File: config.mk
export PLATFORM = asap7
export DESIGN_NAME = clk_div_gen
export DESIGN_NICKNAME = d
export VERILOG_FILES = /design/src/rtl/clk_div_gen.sv
export SDC_FILE = /design/constraint.sdc
export NUM_CORES = 1
export LEC_CHECK = 0
export ABC_AREA = 1
export BUFFER_PORTS_ARGS = -buffer_cell BUFx2_ASAP7_75t_R
export CELL_PAD_IN_SITES_DETAIL_PLACEMENT = 0
export CELL_PAD_IN_SITES_GLOBAL_PLACEMENT = 1
export CORE_MARGIN = 1
export CORE_UTILIZATION = 30
export CORNER = BC
export DETAILED_ROUTE_END_ITERATION = 8
export HOLD_SLACK_MARGIN = 6.0
export PLACE_DENSITY = 0.6
export SLEW_MARGIN = 20
export SYNTH_ARGS = -nofsm -noshare
export SYNTH_HDL_FRONTEND = slang
export SYNTH_SLANG_ARGS = --single-unit
File: constraint.sdc
# times in ps, capacitances in fF
create_clock -name clk -period 260 [get_ports clk]
set_clock_uncertainty 15 [all_clocks]
set_input_delay 65 -clock clk [delete_from_list [all_inputs] [get_ports clk]]
set_output_delay 65 -clock clk [all_outputs]
set_load 1 [all_outputs]
File: src/rtl/clk_div_gen.sv
// clk_div_gen: NUM_CH independent, glitch-free programmable clock dividers.
//
// Each channel divides clk by an effective divisor max(D,2). Its output is high
// for ceil(D/2) cycles and low for the rest of the period. Disabling a channel lets
// the current period finish before the channel goes idle. A divisor loaded while
// the channel is running takes effect at the next period boundary.
//
// Ports:
//   clk      block clock; all state updates on its rising edge
//   rst      synchronous active-high reset
//   ch_en    per-channel run request (level)
//   div_val  packed divisors; channel i at [i*DIV_W +: DIV_W]
//   load     per-channel strobe that captures div_val for that channel
//   clk_out  registered divided clocks
//   tick     one-cycle pulse aligned with each clk_out rising edge
//   busy     high while a channel is running or stopping
module clk_div_gen #(
  parameter int unsigned NUM_CH = 4,
  parameter int unsigned DIV_W  = 8   // must be >= 2 so the reset divisor 2 fits
) (
  input  logic                    clk,
  input  logic                    rst,
  input  logic [NUM_CH-1:0]       ch_en,
  input  logic [NUM_CH*DIV_W-1:0] div_val,
  input  logic [NUM_CH-1:0]       load,
  output logic [NUM_CH-1:0]       clk_out,
  output logic [NUM_CH-1:0]       tick,
  output logic [NUM_CH-1:0]       busy
);

  typedef enum logic [1:0] {
    StIdle = 2'd0,
    StRun  = 2'd1,
    StStop = 2'd2
  } state_e;

  for (genvar i = 0; i < NUM_CH; i++) begin : g_ch
    state_e           state_q;
    logic [DIV_W-1:0] div_q;
    logic [DIV_W-1:0] pend_div_q;
    logic             pend_q;
    logic [DIV_W-1:0] cnt_q;
    logic             clk_q;
    logic             tick_q;
    logic             busy_q;

    logic [DIV_W-1:0] div_in;
    logic [DIV_W-1:0] eff_div;
    logic [DIV_W-1:0] next_div;
    logic [DIV_W:0]   half;
    logic [DIV_W:0]   cnt_inc;
    logic             at_end;
    logic             keep_running;

    assign div_in   = div_val[i*DIV_W +: DIV_W];
    assign eff_div  = (div_q < DIV_W'(2)) ? DIV_W'(2) : div_q;
    // ceil(eff_div / 2), one bit wider so the +1 cannot overflow
    assign half     = ({1'b0, eff_div} + (DIV_W+1)'(1)) >> 1;
    assign cnt_inc  = {1'b0, cnt_q} + (DIV_W+1)'(1);
    assign at_end   = (cnt_q == eff_div - DIV_W'(1));
    // A load on the boundary cycle beats any older pending value
    assign next_div = load[i] ? div_in : (pend_q ? pend_div_q : div_q);
    // RUN keeps going for one more period even if ch_en just dropped; STOPPING
    // resumes as soon as ch_en returns, so the waveform is never disturbed.
    assign keep_running = (state_q == StRun) || ch_en[i];

    always_ff @(posedge clk) begin
      if (rst) begin
        state_q    <= StIdle;
        div_q      <= DIV_W'(2);
        pend_div_q <= DIV_W'(2);
        pend_q     <= 1'b0;
        cnt_q      <= '0;
        clk_q      <= 1'b0;
        tick_q     <= 1'b0;
        busy_q     <= 1'b0;
      end else begin
        unique case (state_q)
          StIdle: begin
            cnt_q  <= '0;
            pend_q <= 1'b0;
            if (load[i]) div_q <= div_in;
            if (ch_en[i]) begin
              state_q <= StRun;
              clk_q   <= 1'b1;
              tick_q  <= 1'b1;
              busy_q  <= 1'b1;
            end else begin
              clk_q  <= 1'b0;
              tick_q <= 1'b0;
              busy_q <= 1'b0;
            end
          end
          StRun, StStop: begin
            if (at_end) begin
              cnt_q  <= '0;
              div_q  <= next_div;
              pend_q <= 1'b0;
              if (keep_running) begin
                state_q <= ch_en[i] ? StRun : StStop;
                clk_q   <= 1'b1;
                tick_q  <= 1'b1;
                busy_q  <= 1'b1;
              end else begin
                state_q <= StIdle;
                clk_q   <= 1'b0;
                tick_q  <= 1'b0;
                busy_q  <= 1'b0;
              end
            end else begin
              state_q <= ch_en[i] ? StRun : StStop;
              cnt_q   <= cnt_inc[DIV_W-1:0];
              clk_q   <= (cnt_inc < half);
              tick_q  <= 1'b0;
              busy_q  <= 1'b1;
              if (load[i]) begin
                pend_div_q <= div_in;
                pend_q     <= 1'b1;
              end
            end
          end
          default: begin
            state_q <= StIdle;
            cnt_q   <= '0;
            clk_q   <= 1'b0;
            tick_q  <= 1'b0;
            busy_q  <= 1'b0;
          end
        endcase
      end
    end

    assign clk_out[i] = clk_q;
    assign tick[i]    = tick_q;
    assign busy[i]    = busy_q;
  end

endmodule

# Yosys cells after proc, flatten, opt, wreduce, memory -nomap -nowiden
# Cells that the tools add are included.
[word_totals] ff_bits=120 inputBits=42 output_inout_bits=12
[op_classes] addsub=12 n_lt_le_gt_ge=8 eq_ne=32 muxes=88 bitwise=8 reduce_logical=32
[ops] op="$mux W8" count=20
[ops] op="$add A8 B1 Y9 const B" count=8
[ops] op="$pmux W8 S2" count=4
[ops] op="$lt A9 B8 Y1" count=4
[ops] op="$eq A8 B8 Y1" count=4
[ops] op="$lt A8 B2 Y1 const B" count=4
[ops] op="$mux W2" count=16
[ops] op="$pmux W1 S2" count=16
[ops] op="$sub A8 B1 Y8 const B" count=4
[ops] op="$mux W1" count=28
[ops] op="$ne A2 B2 Y1 const B" count=12
[ops] op="$ne A3 B3 Y1 const B" count=8
[ops] op="$pmux W2 S2" count=4
[ops] op="$reduce_and A4 Y1" count=4
[ops] op="$reduce_and A3 Y1" count=4
[ops] op="$reduce_or A3 Y1" count=4
[ops] op="$eq A2 B1 Y1 const B" count=4
[ops] op="$eq A2 B2 Y1 const B" count=4
[ops] op="$logic_not A2 Y1" count=4
[ops] op="$not A1 Y1" count=8
[ops] op="$reduce_and A2 Y1" count=4
[ops] op="$reduce_bool A2 Y1" count=4
[ops] op="$reduce_or A2 Y1" count=4
[ops] op="$logic_or A1 B1 Y1" count=4

# Depth between registers and ports, before layout
# Gate-level depths: netlist of the first run.
[depth] ltp_word=6 ltp_mapped=15 depth_no_buf=14

# Worst setup path after synthesis of the first run
# OpenSTA, ideal clock, no wires.
[synth_timing] path_type="reg-to-reg" startpoint="reg g_ch[3].div_q[2]" endpoint="reg g_ch[3].pend_div_q[1]" arrival_time_ps=266.2 slack_ps=-35.3 stages_incl_launch_ff=12 path_buffers=1 synth_period_minus_slack_ps=295.3 path_cell_list="DFFHQNx1 NAND2x2 NOR2x1 AOI21x1 AND3x1 XOR2x2 XOR2x1 NAND2x1 OAI21x1 BUFx6f OAI21x1 NAND3x2"
[synth_between] elab_chain_len=6
[synth_rtl] item="start, declared" line_no="39" source="logic [DIV_W-1:0] div_q;"
[synth_rtl] item="start signal, assigned" line_no="82" source="if (load[i]) div_q <= div_in;"
[synth_rtl] item="start signal, assigned" line_no="97" source="div_q <= next_div;"
[synth_rtl] item="$lt A8 B2 Y1" line_no="56" source="assign eff_div = (div_q < DIV_W'(2)) ? DIV_W'(2) : div_q;"
[synth_rtl] item="$mux W8 *" line_no="56"
[synth_rtl] item="$sub A8 B1 Y8 *" line_no="60" source="assign at_end = (cnt_q == eff_div - DIV_W'(1));"
[synth_rtl] item="$eq A8 B8 Y1 *" line_no="60"
[synth_rtl] item="$not A1 Y1 (no source line) *"
[synth_rtl] item="$reduce_and A3 Y1 (no source line) *"
[synth_rtl] item="end signal, assigned" line_no="117" source="pend_div_q <= div_in;"
[synth_rtl] item="end, declared" line_no="40" source="logic [DIV_W-1:0] pend_div_q;"
# Mark *: on every way between the ends. The rest lies on a longest branch, timed or not.
# A chain may end at the register's enable or synchronous reset.

# Worst setup path after layout of the first run
[layout_timing] startpoint="reg g_ch[2].div_q[1]" endpoint="reg g_ch[2].div_q[0]"
[layout_between] elab_chain_len=6
[layout_rtl] item="start, declared" line_no="39"
[layout_rtl] item="start signal, assigned" line_no="82"
[layout_rtl] item="start signal, assigned" line_no="97"
[layout_rtl] item="$lt A8 B2 Y1" line_no="56"
[layout_rtl] item="$mux W8 *" line_no="56"
[layout_rtl] item="$sub A8 B1 Y8 *" line_no="60"
[layout_rtl] item="$eq A8 B8 Y1 *" line_no="60"
[layout_rtl] item="$ne A2 B2 Y1 (no source line) *"
[layout_rtl] item="$reduce_and A4 Y1 (no source line) *"
# Marked as above.

==> results of run 1 <==
==> per-layer routing <==
metal | part of all wire | vias to the layer above | wire length [um] | GRT usage
M7 | 0 | - | 0 | 0
M6 | 0 | 0 | 0 | 0
M5 | 0.020 | 0 | 51 | 0.01679
M4 | 0.042 | 43 | 106 | 0.02166
M3 | 0.49 | 175 | 1237 | 0.1223
M2 | 0.44 | 4792 | 1119 | 0.1408
M1 | - | 3872 | - | -
==> how the worst max path moves through the flow <==
stage | start | to | slack (ps)
floorplan | g_ch[3].div_q[3] | g_ch[3].div_q[7] | -26
global placement | g_ch[1].div_q[1] | g_ch[1].pend_div_q[6] | -29
detailed placement | g_ch[1].div_q[1] | g_ch[1].pend_div_q[7] | -32
CTS | g_ch[1].div_q[1] | g_ch[1].pend_div_q[3] | -26
global route | g_ch[2].div_q[1] | g_ch[2].pend_div_q[3] | -37
finish | g_ch[2].div_q[1] | g_ch[2].div_q[0] | -30
==> cell families after synthesis <==
family | synth area share
flip-flops | 0.2652
buffers and inverters | 0.08165
AO/OA/AOI/OAI | 0.2065
AND/OR/NAND/NOR | 0.3262
XOR/XNOR | 0.1166
adder cells (fa/ha/maj) | 0.003977
==> placed cells by master (no fill, tap or decap), types with 10 or more instances in the layout <==
master    Yosys  layout
DFFHQNx1    120     111
INVx1       147     142
NAND2x2      12      19
AND2x2       49      41
XNOR2x2      10      10
BUFx2        28     106
AND3x1       31      29
BUFx6f        6      22
OAI21x1      67      67
NAND3x1      51      41
XOR2x2       75      75
AO21x1       68      68
NAND2x1     122     115
NAND3x2       5      15
BUFx10        0      16
AOI21x1      82      82
OA21x2       13      13
BUFx3         6     128
XOR2x1       10      10
NOR2x1      122     118
NOR2x2        8      12
==> where the power goes <==
group / total (uW) / leakage, uW / switching (uW) / internal, uW
combinational: 829 / 0.0882 / 430 / 398
clock: 959 / 0.00579 / 309 / 649
sequential: 787 / 0.0197 / 30.3 / 757
==> metrics by stage <==
stage	util	total power [uW]	cells
final	0.3769	2574	1477
after global placement	0.3440	1572	1376
after floorplan	-	1403	1079
after global routing	0.3769	2665	1477
after detailed placement	0.3440	1573	1376
after CTS	0.3735	2591	1464
==> cell type report <==
type / instances / share of cell area
multi-input combinational: 765 / 0.5427
sequential: 120 / 0.2145
timing repair buffer: 254 / 0.1354
inverter: 152 / 0.04229
clock buffer: 31 / 0.03721
tap: 154 / 0.02742
clock inverter: 1 / 0.0004452
==> critical path, cell delays in order, from the launching register on <==
cell      delay, ps
DFFHQNx1         43
NAND2x1          18
NOR2x2           12
AOI21x1          19
BUFx6f           18
NAND2x2           9
XOR2x1           20
XOR2x2           28
NOR2x2            9
NAND2x2          10
OAI21x1           9
BUFx6f           18
BUFx12f          17
AO21x1           17
AOI21x1           9
==> timing repair <==
item / CTS / global route
setup buffers: 14 / 6
gates resized for setup: 37 / 7
hold buffers: 39 / 11
endpoints found under the setup margin: 111 / 116
pin swaps: 74 / 54
cloned: 4 / 0
hold endpoints to repair: 38 / 11
==> sequential cells by signal, indices dropped and copies added, names as in the netlist <==
register	cells
g_ch.busy_q	4
g_ch.clk_q	4
g_ch.cnt_q	32
g_ch.div_q	32
g_ch.pend_div_q	32
g_ch.pend_q	4
g_ch.state_q	8
g_ch.tick_q	4
==> parameters.txt, run 1 <==
Parameter                              Value

Synth
  Most frequently used flop master after synthesis    DFFHQNx1
  Post-Syn Nets    1121
  Post-synthesis cell type with the largest combined area    DFFHQNx1
  Average footprint of a synthesized cell    0.1223 sq um
  Async S/R FF share, synth    0
  Cell area after synthesis    ~130 sq um
  Fraction of post-synthesis cell area in the top cell type by area    0.2652
  Fraction of the yosys area taken by sequential cells    0.2652
  Synth warn    1
  Commonest cells in the synthesized netlist    147 x INVx1, 122 x NAND2x1, 122 x NOR2x1, 120 x DFFHQNx1, 82 x AOI21x1
  Count of different cell masters after synthesis    39
  Gate count of the mapped netlist    between 1000 and 1500
  Cell with the most instances after synthesis    INVx1
  Main area contributors after synthesis    DFFHQNx1 27%, XOR2x2 9.1%, NAND2x1 8.1%
  Post-synthesis register bit count    120

Clock tree
  Number of buffers created by CTS    17
  Depth of the CTS H-tree    4
  Clock tree from TritonCTS    built
  Clock latency of the later-clocked register in the worst-skew pair    66 ps
  Clock transition at the registers of the reported paths    11 ps
  Root buffer cell    BUFx4
  TritonCTS Sinks    120
  Maximum root-to-sink buffer count    2

Pwr
  Max VDD drop    0.006618 V
  Leakage power    0.1137 uW
  Pwr dens    approximately 16000 mW/mm^2

Cells and area
  Filler cell count    2140
  Net total in the final layout    1352
  Antenna diode count    0
  Area of combinational cells with multiple inputs    between 80 and 90 sq um
  Area delta synth->final    24.10%
  Final design area excluding fillers    163.8 sq um
  Footprint of the flip-flops and latches    approximately 35 sq um
  Ratio of cells with drive above 1 in the final layout    0.3893

Global routing
  Maximum number of pins on one net before global-route repair    31
  Vias in the first global route    between 8000 and 9000
  Wire length of the first global-routing pass    between 4 and 5 mm
  Grt total ovfl    0
  GR Util All Layers    0.06182

Place
  DP Area    149.5 sq um
  Detailed-placement wirelength estimate    1.948 mm
  Final estimated routing congestion in global placement    roughly 0.53
  Total of buffers placed on input and output ports    53
  Worst setup slack before clock tree synthesis    -31.67 ps

Timing
  Achievable clock frequency    3445 MHz
  Final cycle utilization of the critical path    1.116
  Final Hold Viols    0
  Slew margin rel.    0.7473
  RSZ-0062 raised after global routing    yes
  Number of max-slew violations in the final report    0
  Hold Slack    11.44 ps
  Clock period minus worst slack    290.2 ps
  Sum Neg Setup Slack    -1800 ps
  Measured slew at the worst slew-check pin    80.85 ps
  Final worst setup slack    -30.24 ps
  Final setup violation count    114

Worst setup path
  WP data arrival    327 ps
  Depth of the worst register-to-register path    14
  Crit Reg-Reg Endpoint    g_ch[2].div_q[0]
  Critical path endpoint category    flop
  Worst reg2reg startpoint    g_ch[2].div_q[1]
  Critical Path Start Type    flop
  Reg2reg setup slack    -30 ps
  Highest fanout seen on the critical path    7
  Required time of the critical path    between 200 and 300 ps
  Startpoint-to-endpoint class of the critical path    flop to flop

Hold path
  Cell depth of the worst hold path    3
  WHS Endpoint    g_ch[2].state_q[0]
  Hold path startpoint    ch_en[2]
  Type of the tightest min-delay check    input port to flop

Run status
  Outcome    complete, but fails checks
  Failing checks    setup timing

Die
  Die Span Y    22.97 um
  Starting density of the core    0.3037
  Number of standard-cell rows in the floorplan    77
  Area of the die    527.8 sq um
  Standard cell core area    roughly 430 sq um
  X dimension of the die    22.97 um
  I/O pins    54

Detailed routing
  Total DRC errors in the routed layout    0
  DRT antenna net count    0
  Detailed-route via count    8882
  First-pass iteration count of the detailed router    3
  Drt initial violations    60
  Average routed wire per standard cell    between 1.5 and 2 um
  Via-to-Cell Ratio    roughly 6.0
  Wire length after detailed routing    around 2.5 mm

Run
  Number of max-capacitance violations reported    0
No activity file was read; power rests on OpenSTA's default activity.
==> run 2: changes to the inputs <==
CELL_PAD_IN_SITES_DETAIL_PLACEMENT = default   (was 0)
CELL_PAD_IN_SITES_GLOBAL_PLACEMENT = default   (was 1)
PLACE_DENSITY = 0.51   (was 0.6)
==> run 2 against run 1 <==
The run still ends with setup timing unresolved. Sequential power barely moved. Cell count rose by 0.20%. Largest power group unchanged. Sequential cell count did not move. Die area did not move. Wire length fell by 0.60%. Sequential share of layout area fell by 0.067 points. First-iteration DRC count rose by 47%. Non-clock buffer count rose by 3.
==> parameters.txt, run 2 (synthesis gave the netlist of run 1 again) <==
Parameter                              Value

Die
  I/O pins    54 (unchanged)
  Starting density of the core    0.3037 (unchanged)
  Die Span Y    22.97 um (unchanged)
  Standard cell core area    434.5 sq um (unchanged)
  X dimension of the die    22.97 um (unchanged)
  Number of standard-cell rows in the floorplan    77 (unchanged)
  Area of the die    527.8 sq um (unchanged)

Worst setup path
  Reg2reg setup slack    -31 ps (was -30 ps)
  WP data arrival    324 ps (was 327 ps)
  Critical Path Start Type    flop (unchanged)
  Slowest stage cell, crit path    DFFHQNx2 (was DFFHQNx1)
  Startpoint-to-endpoint class of the critical path    flop to flop (unchanged)
  Highest fanout seen on the critical path    6 (was 7)
  Critical path endpoint category    flop (unchanged)
  Highest cell delay on the worst timing path    44 ps (was 43 ps)
  Chain of cells forming the critical path    NAND2x1 > NOR2x1 > AOI21x1 > XOR2x2 > XOR2x1 > NOR2x1 > NAND3x1 > OAI21x1 > BUFx3 > AO21x1 > AOI21x1 (was NAND2x1 > NOR2x2 > AOI21x1 > BUFx6f > NAND2x2 > XOR2x1 > XOR2x2 > NOR2x2 > NAND2x2 > OAI21x1 > BUFx6f > BUFx12f > AO21x1 > AOI21x1)
  Required time of the critical path    294 ps (was 297 ps)

Detailed routing
  M2 Wirelength    1.102 mm (was 1.119 mm)
  DRT antenna net count    0 (unchanged)
  Drt initial violations    88 (was 60)
  Detailed-route via count    8999 (was 8882)
  M3 wire len    1.247 mm (was 1.237 mm)
  Average routed wire per standard cell    1.689 um (was 1.703 um)
  Wire length after detailed routing    2.500 mm (was 2.515 mm)
  Total DRC errors in the routed layout    0 (unchanged)
  Via-to-Cell Ratio    6.080 (was 6.014)
  First-pass iteration count of the detailed router    4 (was 3)
  Wire length on M4    102 um (was 106 um)

Global routing
  Wire length of the first global-routing pass    4.138 mm (was 4.174 mm)
  GR Util All Layers    0.06008 (was 0.06182)
  Grt total ovfl    0 (unchanged)
  Maximum number of pins on one net before global-route repair    56 (was 31)
  Vias in the first global route    8767 (was 8745)

Pwr
  Leakage power    0.1153 uW (was 0.1137 uW)
  Flop pwr share    0.297 (was 0.306)
  Internal Dissipation    1861 uW (was 1804 uW)
  Power consumption    2649 uW (was 2574 uW)
  Switching part of the total    0.2976 (was 0.2990)
  Share of total power in the clock network    0.388 (was 0.372)
  Comb pwr share    0.315 (was 0.322)
  Switching component of the power    788.5 uW (was 769.8 uW)
  Pwr dens    16130 mW/mm^2 (was 15720 mW/mm^2)
  Max VDD drop    0.005342 V (was 0.006618 V)

Timing
  Clock period minus worst slack    290.6 ps (was 290.2 ps)
  Final worst setup slack    -30.63 ps (was -30.24 ps)
  Number of max-slew violations in the final report    0 (unchanged)
  Final cycle utilization of the critical path    1.118 (was 1.116)
  RSZ-0062 raised after global routing    yes (unchanged)
  Achievable clock frequency    3441 MHz (was 3445 MHz)
  Measured slew at the worst slew-check pin    194.7 ps (was 80.85 ps)
  Final setup violation count    112 (was 114)
  Slew margin rel.    0.3916 (was 0.7473)
  Final Hold Viols    0 (unchanged)

Cells and area
  Net total in the final layout    1355 (was 1352)
  Final design area excluding fillers    164.3 sq um (was 163.8 sq um)
  Area delta synth->final    24.48% (was 24.10%)
  Top library cells by usage in the layout, fill and taps aside    142 x INVx1, 142 x BUFx3, 120 x NOR2x1, 113 x NAND2x1, 111 x DFFHQNx1 (was 142 x INVx1, 128 x BUFx3, 118 x NOR2x1, 115 x NAND2x1, 111 x DFFHQNx1)
  Ratio of cells with drive above 1 in the final layout    0.3869 (was 0.3893)
  Largest registers ranked by flip-flop count    g_ch.cnt_q x32, g_ch.div_q x32, g_ch.pend_div_q x32 (unchanged)
  Antenna diode count    0 (unchanged)

Clock tree
  Clock tree from TritonCTS    built (unchanged)
  TritonCTS Sinks    120 (unchanged)
  Depth of the CTS H-tree    4 (unchanged)
  Clock latency of the later-clocked register in the worst-skew pair    65 ps (was 66 ps)
  Clock transition at the registers of the reported paths    13 ps (was 11 ps)
  Maximum root-to-sink buffer count    2 (unchanged)
  Number of buffers created by CTS    17 (unchanged)
  Root buffer cell    BUFx4 (unchanged)

Run status
  Failing checks    setup timing (unchanged)
  Outcome    complete, but fails checks (unchanged)

Place
  DP Area    150.1 sq um (was 149.5 sq um)
  Final estimated routing congestion in global placement    0.5290 (was 0.5339)
  Detailed-placement wirelength estimate    1.942 mm (was 1.948 mm)
  Total of buffers placed on input and output ports    53 (unchanged)
  Worst setup slack before clock tree synthesis    -27.86 ps (was -31.67 ps)

Hold path
  Type of the tightest min-delay check    input port to flop (unchanged)

Run
  Number of max-capacitance violations reported    0 (unchanged)
[run 2: cell count changes in the layout (fill, tap and decap cells not counted), sizes merged]
cell and change:
INV +3
[run 2: stage by stage]
step / util / TNS, ps / hold WS (ps) / instances
floorplan: - / -1553 / 21.54 / 1079
global placement: 0.3456 / -1651 / 23.17 / 1385
detailed placement: 0.3456 / -1715 / 22.86 / 1385
CTS: 0.3743 / -2014 / 6.016 / 1470
global route: 0.3781 / -3151 / 5.989 / 1480
finish: 0.3781 / -1875 / 10.58 / 1480
[run 2: worst max-delay path: cells and delay by family, from the launching register on]
family / cells / cell delay [ps]
DFF: 1 / 44
and+or+nand+nor: 4 / 60
buffers and inverters: 1 / 25
xor gates and xnor gates: 2 / 51
AOI/OAI and AO/OA: 4 / 77
[run 2: routing by layer]
| metal | global-route usage | vias to the layer above | part of all wire |
|---|---|---|---|
| M2 | 0.1370 | 4880 | 0.44 |
| M6 | 0 | 0 | 0 |
| M1 | - | 3882 | - |
| M4 | 0.01728 | 42 | 0.041 |
| M7 | 0 | - | 0 |
| M3 | 0.1226 | 195 | 0.50 |
| M5 | 0.01490 | 0 | 0.019 |
[run 2: final timing paths]
kind,startpoint,endpoint,cells after the start
max,g_ch[3].div_q[1],g_ch[3].div_q[3],11
min,ch_en[0],g_ch[0].state_q[0],3
max reg2reg,g_ch[3].div_q[1],g_ch[3].div_q[3],11
min reg2reg,g_ch[0].pend_q,g_ch[0].pend_q,1
[run 2: power by group through the flow]
stage / Combinational (uW) / Sequential, uW / Clock, uW
after CTS: 825 / 786 / 1050
after global placement: 767 / 807 / 0
after global routing: 873 / 788 / 1070
after floorplan: 590 / 813 / 0
final: 834 / 786 / 1030
after detailed placement: 769 / 807 / 0
[run 2: final cells by class]
| type | instances | area, sq um |
|---|---|---|
| clock buffer | 28 | 6.313 |
| fill | 2091 | 270.2 |
| tap | 154 | 4.491 |
| clock inverter | 4 | 0.3499 |
| multi-input combinational | 765 | 88.35 |
| inverter | 152 | 6.955 |
| sequential | 120 | 35.12 |
| timing repair buffer | 257 | 22.69 |
[run 2: what timing repair did]
| action | 4_1_cts | 5_1_grt |
|---|---|---|
| hold buffers | 36 | 1 |
| gates resized for setup | 29 | 22 |
| pin swaps | 77 | 45 |
| cloned | 4 | 1 |
| setup buffers | 13 | 9 |
| endpoints found under the hold margin | 38 | 1 |
| setup endpoints to repair | 105 | 115 |
